==> config.mk <==
export PLATFORM = asap7
export DESIGN_NAME = tmds_period_scheduler
export DESIGN_NICKNAME = d
export VERILOG_FILES = /design/src/rtl/tmds_period_scheduler.sv
export SDC_FILE = /design/constraint.sdc
export NUM_CORES = 1
export LEC_CHECK = 0
export BUFFER_PORTS_ARGS = -buffer_cell BUFx2_ASAP7_75t_R
export CAP_MARGIN = 20
export CORE_MARGIN = 1.5
export CORE_UTILIZATION = 35
export CORNER = BC
export DETAILED_ROUTE_END_ITERATION = 8
export GPL_ROUTABILITY_DRIVEN = 0
export PLACE_DENSITY = 0.61
export SYNTH_ARGS = -nofsm -noshare
export SYNTH_HDL_FRONTEND = slang
export SYNTH_SLANG_ARGS = --single-unit
==> constraint.sdc <==
# times in ps, capacitances in fF
create_clock -name pixel_clk -period 300 [get_ports pixel_clk]
set_input_delay 45 -clock pixel_clk [delete_from_list [all_inputs] [get_ports pixel_clk]]
set_output_delay 45 -clock pixel_clk [all_outputs]
set_load 2 [all_outputs]
==> src/rtl/tmds_period_scheduler.sv <==
// TMDS period sequencer: delays pixel data/syncs by L cycles and schedules
// control, preamble, guard band and active video periods to line up with them.
module tmds_period_scheduler #(
    parameter int DATA_W       = 24,
    parameter int PREAMBLE_LEN = 8,
    parameter int GUARD_LEN    = 2,
    parameter int MIN_CTRL     = 12
) (
    input  logic              pixel_clk,
    input  logic              rst,
    input  logic              hdmi_mode,
    input  logic              de_in,
    input  logic              hsync_in,
    input  logic              vsync_in,
    input  logic [DATA_W-1:0] rgb_in,
    output logic              de_out,
    output logic              hsync_out,
    output logic              vsync_out,
    output logic [DATA_W-1:0] rgb_out,
    output logic [1:0]        period,
    output logic [3:0]        ctl,
    output logic              err_short
);

    localparam int L       = PREAMBLE_LEN + GUARD_LEN + 1;
    localparam int PW      = DATA_W + 3;
    localparam int SEQ_MAX = (PREAMBLE_LEN > GUARD_LEN) ? PREAMBLE_LEN : GUARD_LEN;
    localparam int SEQ_W   = $clog2(SEQ_MAX + 1);
    localparam int CC_W    = $clog2(MIN_CTRL + 1);

    localparam logic [1:0] ST_CTRL  = 2'd0;
    localparam logic [1:0] ST_PRE   = 2'd1;
    localparam logic [1:0] ST_GUARD = 2'd2;
    localparam logic [1:0] ST_VIDEO = 2'd3;

    // Stage 0 is the input register; stage L drives the outputs, so data
    // sampled at edge n appears on the outputs at edge n+L.
    logic [PW-1:0] pipe_q [0:L];
    logic [PW-1:0] pipe_d [0:L];

    logic              hdmi_s_q, hdmi_s_d;
    logic [1:0]        state_q, state_d;
    logic [SEQ_W-1:0]  seq_cnt_q, seq_cnt_d;
    logic [CC_W-1:0]   ctrl_cnt_q, ctrl_cnt_d;
    logic              err_q, err_d;
    logic [3:0]        ctl_q, ctl_d;

    logic              rise;
    logic              de_next;

    always_comb begin
        pipe_d[0] = {de_in, hsync_in, vsync_in, rgb_in};
        for (int i = 1; i <= L; i++) begin
            pipe_d[i] = pipe_q[i-1];
        end
    end

    assign hdmi_s_d = hdmi_mode;
    assign rise     = pipe_q[0][PW-1] & ~pipe_q[1][PW-1];
    assign de_next  = pipe_q[L-1][PW-1];

    always_comb begin
        state_d   = state_q;
        seq_cnt_d = seq_cnt_q;
        case (state_q)
            ST_CTRL: begin
                // Data already reaching the outputs takes precedence over a new edge.
                if (de_next) begin
                    state_d = ST_VIDEO;
                end else if (rise && hdmi_s_q) begin
                    state_d   = ST_PRE;
                    seq_cnt_d = SEQ_W'(PREAMBLE_LEN - 1);
                end
            end
            ST_PRE: begin
                if (seq_cnt_q == '0) begin
                    state_d   = ST_GUARD;
                    seq_cnt_d = SEQ_W'(GUARD_LEN - 1);
                end else begin
                    seq_cnt_d = seq_cnt_q - SEQ_W'(1);
                end
            end
            ST_GUARD: begin
                if (seq_cnt_q == '0) begin
                    state_d = de_next ? ST_VIDEO : ST_CTRL;
                end else begin
                    seq_cnt_d = seq_cnt_q - SEQ_W'(1);
                end
            end
            ST_VIDEO: begin
                if (!de_next) begin
                    state_d = ST_CTRL;
                end
            end
            default: state_d = ST_CTRL;
        endcase
    end

    always_comb begin
        ctrl_cnt_d = ctrl_cnt_q;
        if (state_d != ST_CTRL) begin
            ctrl_cnt_d = '0;
        end else if (state_q == ST_CTRL && ctrl_cnt_q < CC_W'(MIN_CTRL)) begin
            ctrl_cnt_d = ctrl_cnt_q + CC_W'(1);
        end
    end

    assign err_d = err_q | (rise & ((state_q != ST_CTRL) | (ctrl_cnt_q < CC_W'(MIN_CTRL))));
    assign ctl_d = (state_d == ST_PRE) ? 4'b0001 : 4'b0000;

    always_ff @(posedge pixel_clk) begin
        if (rst) begin
            for (int i = 0; i <= L; i++) begin
                pipe_q[i] <= '0;
            end
            hdmi_s_q   <= 1'b0;
            state_q    <= ST_CTRL;
            seq_cnt_q  <= '0;
            ctrl_cnt_q <= '0;
            err_q      <= 1'b0;
            ctl_q      <= 4'b0000;
        end else begin
            for (int i = 0; i <= L; i++) begin
                pipe_q[i] <= pipe_d[i];
            end
            hdmi_s_q   <= hdmi_s_d;
            state_q    <= state_d;
            seq_cnt_q  <= seq_cnt_d;
            ctrl_cnt_q <= ctrl_cnt_d;
            err_q      <= err_d;
            ctl_q      <= ctl_d;
        end
    end

    assign de_out    = pipe_q[L][PW-1];
    assign hsync_out = pipe_q[L][PW-2];
    assign vsync_out = pipe_q[L][PW-3];
    assign rgb_out   = pipe_q[L][DATA_W-1:0];
    assign period    = state_q;
    assign ctl       = ctl_q;
    assign err_short = err_q;

endmodule

==> results by group, run 1 <==
Status
  • Status: finished clean

Worst hold path
  • Hold Path Class: input port to flop
  • Hold depth: 3

Clock network
  • Post-CTS Resized: 0
  • Clock Pin Slew Worst Setup and Hold Paths: 11 ps
  • Root buffer cell: BUFx4
  • Clock Path Buffers: 3
  • Skew-Pair Late Insertion Delay: 70 ps
  • CTS sink count: 337
  • CTS buffer count: 38
  • CTS H-tree lvls: 2
  • CTS tree: built

Layout
  • Inserted Diodes: 0
  • Nets: 951
  • Share of layout cells above drive strength 1: 24.95%
  • Area Overhead vs Synth: 14.26%
  • Layout filler cell count: 1493

Detailed routing
  • Final wirelength: 1138 um
  • Via/cell ratio: 4.616
  • Final antenna-violating net count: 0
  • DRC errors left: 0
  • WL/cell: 1.048 um
  • First DRT Iteration DRCs: 119
  • Pre-antenna DRT Iters: 4
  • Vias: 5013

Logic synthesis
  • Register bit total from synthesis: 337
  • Top cells by area, synth: DFFHQNx1 72%, NOR2x1 19%, BUFx2 2.1%, AND2x2 2.0%, INVx1 1.2%
  • Synth area leader: DFFHQNx1
  • Synthesized area: 137.4 um^2
  • Yosys top cell area share: 71.51%
  • Post-synthesis sequential area ratio: 71.51%
  • Synth unique cells: 28
  • Synthesized area per cell: 0.1722 um^2
  • Post-Synthesis Cells: 798
  • Yosys warns: 2

Global routing
  • Vias in the first global route: 4820
  • Gr ovfl total: 0
  • Largest net degree at the start of global routing: 91
  • Gr usage total: 2.760%
  • First-pass GRT wire length: 2014 um

Power and ir drop
  • Net Sw Frac: 19.69%
  • Clk pwr share: 41.6%
  • Flop pwr share: 54.9%
  • Pint: 2.544 mW
  • Power Dens Cells: 20180 nW/um^2
  • P_leak: 85.66 nW
  • Peak VDD IR: 5.684 mV
  • Psw: 0.6239 mW
  • Combinational share of power: 3.5%

Timing
  • Pins Over Slew Limit: 0
  • Setup TNS: 0 ps
  • Final Hold Fails: 0
  • Hold slack: 6.020 ps
  • Final period utilization: 73.55%
  • Period minus WS final: 220.7 ps
  • Worst Max-Slew Pin Slew: 249.2 ps
  • Setup Skew: 4.807 ps
  • RSZ-0062 raised after global routing: no
  • Setup Viol. Count Final: 0
  • Max Fclk: 4532 MHz
  • Max-slew headroom: 22.12%

Setup path
  • Crit path arrival time: 176 ps
  • Kind of start point of the critical path: flop
  • CP max stage delay: 65 ps
  • Crit Path Category: flop to primary output
  • Number of buffers and inverters on the critical path: 2
  • Reg2Reg Depth: 4
  • Slowest CP cell: DFFHQNx1
  • Critical Path Stages: 2
  • Crit. End Element: primary output
  • Top delay family on crit path: flip-flops
  • Worst path required time: 255 ps
  • Worst Path Max Fanout: 9
  • Critical-path cell list: INVx2 > BUFx2

Floorplanning
  • Total Die Area: 520.5 um^2
  • CORE AREA: 384.2 um^2
  • Num rows: 72
  • Die outline width: 22.81 um
  • Initial Util: 35.77%
  • Ports: 64
  • DIE HEIGHT: 22.81 um

Job
  • Max cap viols: 0

Placed design
  • I/O Buffers: 60
  • HPWL Detailed: 694.8 um
## cell usage in the layout, fill, tap and decap left out, drive strengths merged
cell    instances
DFFHQN        337
NOR2          301
BUF           183
INV            41
AND2           32
OA211           8
OR3             6
AO21            4
NAND2           4
AND3            4
OR4             3
OA21            3
AOI21           3
TIELO           3
OAI21           2
XOR2            1
AND4            1
OR2             1
NOR3            1
OAI22           1
AOI221          1
XNOR2           1
AO32            1
## synthesized netlist by cell type (all sizes together)
cell type,count
NOR3,1
BUF,43
NOR2,301
OA21,3
AND4,1
OA211,8
OR4,3
DFFHQN,337
AND2,32
OR3,6
XNOR2,1
AND3,4
OAI22,1
OAI21,2
TIELO,1
AOI221,1
OR2,1
XOR2,1
AOI21,3
AO21,4
AO32,1
NAND2,4
INV,39
## final timing paths
| path | startpoint | endpoint | slack, ps |
|---|---|---|---|
| max reg2reg | period[1] | ctrl_cnt_q[2] | 122 |
| max | period[0] | period[0] | 79 |
| min | rst | pipe_q[0][47] | 6 |
| min reg2reg | pipe_q[0][150] | pipe_q[0][177] | 29 |
## tightest hold or removal path: cells and delay by family
kind	cells	cell delay, ps
buffers and inverters	2	32
and+or+nand+nor	1	9
## cell families after synthesis
logic type | share of synthesized area (%)
buffers and inverters | 3.660
AO/OA/AOI/OAI | 1.920
XOR/XNOR | 0.2440
flip-flops | 71.51
AND/OR/NAND/NOR | 22.63
other | 0.03183
## power by group through the flow
stage	sequential, mW	combinational (mW)	clock, mW
after floorplan	1.79	0.0925	0
after global placement	1.79	0.0957	0
after detailed placement	1.79	0.0970	0
after CTS	1.74	0.113	1.34
after global routing	1.74	0.118	1.40
final	1.74	0.112	1.32
## cell type report
cell class | instances | area [um^2] | share of cell area, %
well taps | 144 | 4.199 | 2.674
tie cells | 3 | 0.1312 | 0.08357
repair buffers | 124 | 9.302 | 5.924
clock inverters | 2 | 0.1458 | 0.09286
multi-input cells | 378 | 34.07 | 21.70
clock buffers | 59 | 9.156 | 5.832
flip-flops and latches | 337 | 98.27 | 62.59
inverters | 39 | 1.735 | 1.105
## flip-flops by register name (all words and copies together), names as in the netlist
signal and cells:
pipe_q 324, hdmi_s_q 1, err_short 1, seq_cnt_q 4
period 2, ctl 1, ctrl_cnt_q 4
## per-stage QoR
| stage | std cells | utilization (%) | power [mW] | setup slack, ps | instance area, um^2 |
|---|---|---|---|---|---|
| after floorplan | 800 | - | 1.882 | 142.2 | 137.5 |
| after global placement | 968 | 37.36 | 1.887 | 116.8 | 143.6 |
| after detailed placement | 968 | 37.36 | 1.888 | 115.3 | 143.6 |
| after CTS | 1086 | 40.87 | 3.197 | 74.13 | 157.0 |
| after global routing | 1086 | 40.87 | 3.255 | 68.68 | 157.0 |
| final | 1086 | 40.87 | 3.168 | 79.34 | 157.0 |
## metal layers
layer	track usage, %	wire length (um)	vias up
M1	-	-	2627
M2	5.968	503	2168
M3	4.814	461	154
M4	1.419	101	64
M5	1.528	73	0
M6	0	0	0
M7	0	0	-
## repair_timing
| item | CTS | global route |
|---|---|---|
| hold buffers | 57 | 0 |
| setup buffers | 0 | 0 |
| hold endpoints to repair | 47 | 0 |
| setup endpoints to repair | 0 | 0 |
Note: power is estimated with default switching activity, not from simulation.
==> inputs of run 2 (changes only) <==
clock period = 210 ps   (was 300 ps; I/O delays follow)
==> results by group, run 2 (synthesis results as in run 1) <==
Status
  • Status: finished clean (unchanged)

Setup path
  • Crit path arrival time: 169 ps (was 176 ps)
  • Worst Setup EP: period[1] (was period[0])
  • Worst Path Max Fanout: 10 (was 9)
  • Kind of start point of the critical path: flop (unchanged)
  • Capturing point of the worst reg2reg path: ctrl_cnt_q[0] (was ctrl_cnt_q[2])
  • Crit. End Element: primary output (unchanged)
  • R2R setup slack: 42 ps (was 122 ps)
  • Crit Reg-Reg Startpoint: seq_cnt_q[0] (was period[1])
  • Worst path required time: 179 ps (was 255 ps)
  • Reg2Reg Depth: 4 (unchanged)
  • Crit Path Category: flop to primary output (unchanged)
  • Crit. Startpoint: period[1] (was period[0])

Global routing
  • Largest net degree at the start of global routing: 91 (unchanged)
  • First-pass GRT wire length: 2077 um (was 2014 um)
  • Vias in the first global route: 4853 (was 4820)
  • Gr usage total: 2.917% (was 2.760%)
  • Gr ovfl total: 0 (unchanged)

Layout
  • Max FFs per register: 324 (unchanged)
  • Share of layout cells above drive strength 1: 27.84% (was 24.95%)
  • Area Overhead vs Synth: 15.76% (was 14.26%)
  • Commonest non-fill, non-tap cell in the layout: DFFHQNx1 (unchanged)
  • Most flop-heavy register: pipe_q (unchanged)
  • Regs by FF count: pipe_q x324, ctrl_cnt_q x4, seq_cnt_q x4 (unchanged)
  • Inserted Diodes: 0 (unchanged)
  • Commonest non-fill, non-tap cells in the layout: 335 x DFFHQNx1, 301 x NOR2x1, 161 x BUFx2 (was 337 x DFFHQNx1, 301 x NOR2x1, 127 x BUFx2)
  • Nets: 982 (was 951)

Clock network
  • CTS tree: built (unchanged)
  • CTS sink count: 337 (unchanged)
  • CTS H-tree lvls: 2 (unchanged)
  • Clock Pin Slew Worst Setup and Hold Paths: 11 ps (about the same)
  • Clock Path Buffers: 3 (unchanged)
  • CTS buffer count: 38 (unchanged)
  • Root buffer cell: BUFx4 (unchanged)
  • Skew-Pair Late Insertion Delay: 71 ps (was 70 ps)

Floorplanning
  • Ports: 64 (unchanged)
  • DIE HEIGHT: 22.81 um (unchanged)
  • Num rows: 72 (unchanged)
  • Die outline width: 22.81 um (unchanged)
  • Total Die Area: 520.5 um^2 (unchanged)
  • CORE AREA: 384.2 um^2 (unchanged)
  • Initial Util: 35.77% (unchanged)

Detailed routing
  • Final wirelength: 1209 um (was 1138 um)
  • Via/cell ratio: 4.607 (was 4.616)
  • Max layer used: M5 (unchanged)
  • Vias: 5164 (was 5013)
  • DRT M2 WL: 501 um (was 503 um)
  • M3 routed WL: 513 um (was 461 um)
  • WL/cell: 1.079 um (was 1.048 um)
  • Final antenna-violating net count: 0 (unchanged)
  • Pre-antenna DRT Iters: 4 (unchanged)
  • DRC errors left: 0 (unchanged)
  • M4 wire len: 118 um (was 101 um)
  • First DRT Iteration DRCs: 101 (was 119)

Job
  • Max cap viols: 0 (unchanged)

Power and ir drop
  • Total power: 4.471 mW (was 3.168 mW)
  • Power Dens Cells: 28110 nW/um^2 (was 20180 nW/um^2)
  • Peak VDD IR: 5.701 mV (was 5.684 mV)
  • P_leak: 86.92 nW (was 85.66 nW)

Timing
  • Pins Over Slew Limit: 0 (unchanged)
  • Hold slack: 7.224 ps (was 6.020 ps)
  • Worst Max-Slew Pin Slew: 201.0 ps (was 249.2 ps)
  • Setup Viol. Count Final: 0 (unchanged)
  • Max-slew headroom: 37.19% (was 22.12%)
  • Setup TNS: 0 ps (unchanged)
  • Setup Skew: 4.403 ps (was 4.807 ps)
  • Final Hold Fails: 0 (unchanged)
  • Max Fclk: 4984 MHz
  • Final period utilization: 95.53%
  • RSZ-0062 raised after global routing: no (unchanged)
  • Period minus WS final: 200.6 ps

Worst hold path
  • Hold Path Class: input port to flop (unchanged)

Placed design
  • I/O Buffers: 60 (unchanged)
  • HPWL Detailed: 717.2 um (was 694.8 um)
run 2: changes by cell type in the layout (fill, tap and decap cells not counted), sizes merged:
cell / previous run / this run
INV: 41 / 42
BUF: 183 / 217
run 2: worst min-delay path by stage:
stage / cells after the start / from / end / slack [ps]
final: 5 / rgb_in[21] / pipe_q[0][21] / 7
after global routing: 5 / hsync_in / pipe_q[0][25] / 0.9
after CTS: 5 / rgb_in[1] / pipe_q[0][1] / 3
after detailed placement: 1 / pipe_q[0][14] / pipe_q[0][41] / 33
after global placement: 1 / pipe_q[0][107] / pipe_q[0][134] / 33
after floorplan: 1 / pipe_q[0][270] / pipe_q[0][297] / 33
run 2: power by group:
part	internal [mW]	switching [mW]	leakage, nW
logic	0.0778	0.0961	24.1
registers	2.46	0.0202	55.4
clock network	1.02	0.788	7.41
total	3.57	0.904	86.9
run 2: repair_timing:
| action | 4_1_cts | 5_1_grt |
|---|---|---|
| hold buffers | 85 | 0 |
| endpoints found under the hold margin | 50 | 0 |
| setup endpoints to repair | 1 | 2 |
| setup buffers | 0 | 1 |
| gates resized for setup | 1 | 2 |
run 2: routing by layer:
metal	track usage [%]	vias up
M5	1.679	0
M4	1.624	73
M1	-	2694
M7	0	-
M2	6.099	2234
M6	0	0
M3	5.117	163
run 2: worst max-delay path, cell delays in order (launching register included):
cell and delay [ps]:
DFFHQNx2 51, BUFx4f 23, INVx2 7, BUFx2 15
run 2: final cells by class:
type	count	area, um^2
clock buffers	62	8.777
clock inverters	3	0.2187
fillers	1538	225.1
inverters	39	1.735
multi-input cells	378	34.07
flip-flops and latches	337	98.30
well taps	144	4.199
tie cells	3	0.1312
repair buffers	155	11.63
run 2: through the flow:
step,util (%),instance area (um^2),setup slack (ps),cells
floorplan,-,137.5,52.18,800
global route,41.40,159.1,0.3689,1121
global placement,37.41,143.7,39.08,970
CTS,41.37,158.9,3.411,1120
finish,41.40,159.1,9.377,1121
detailed placement,37.41,143.7,33.28,970
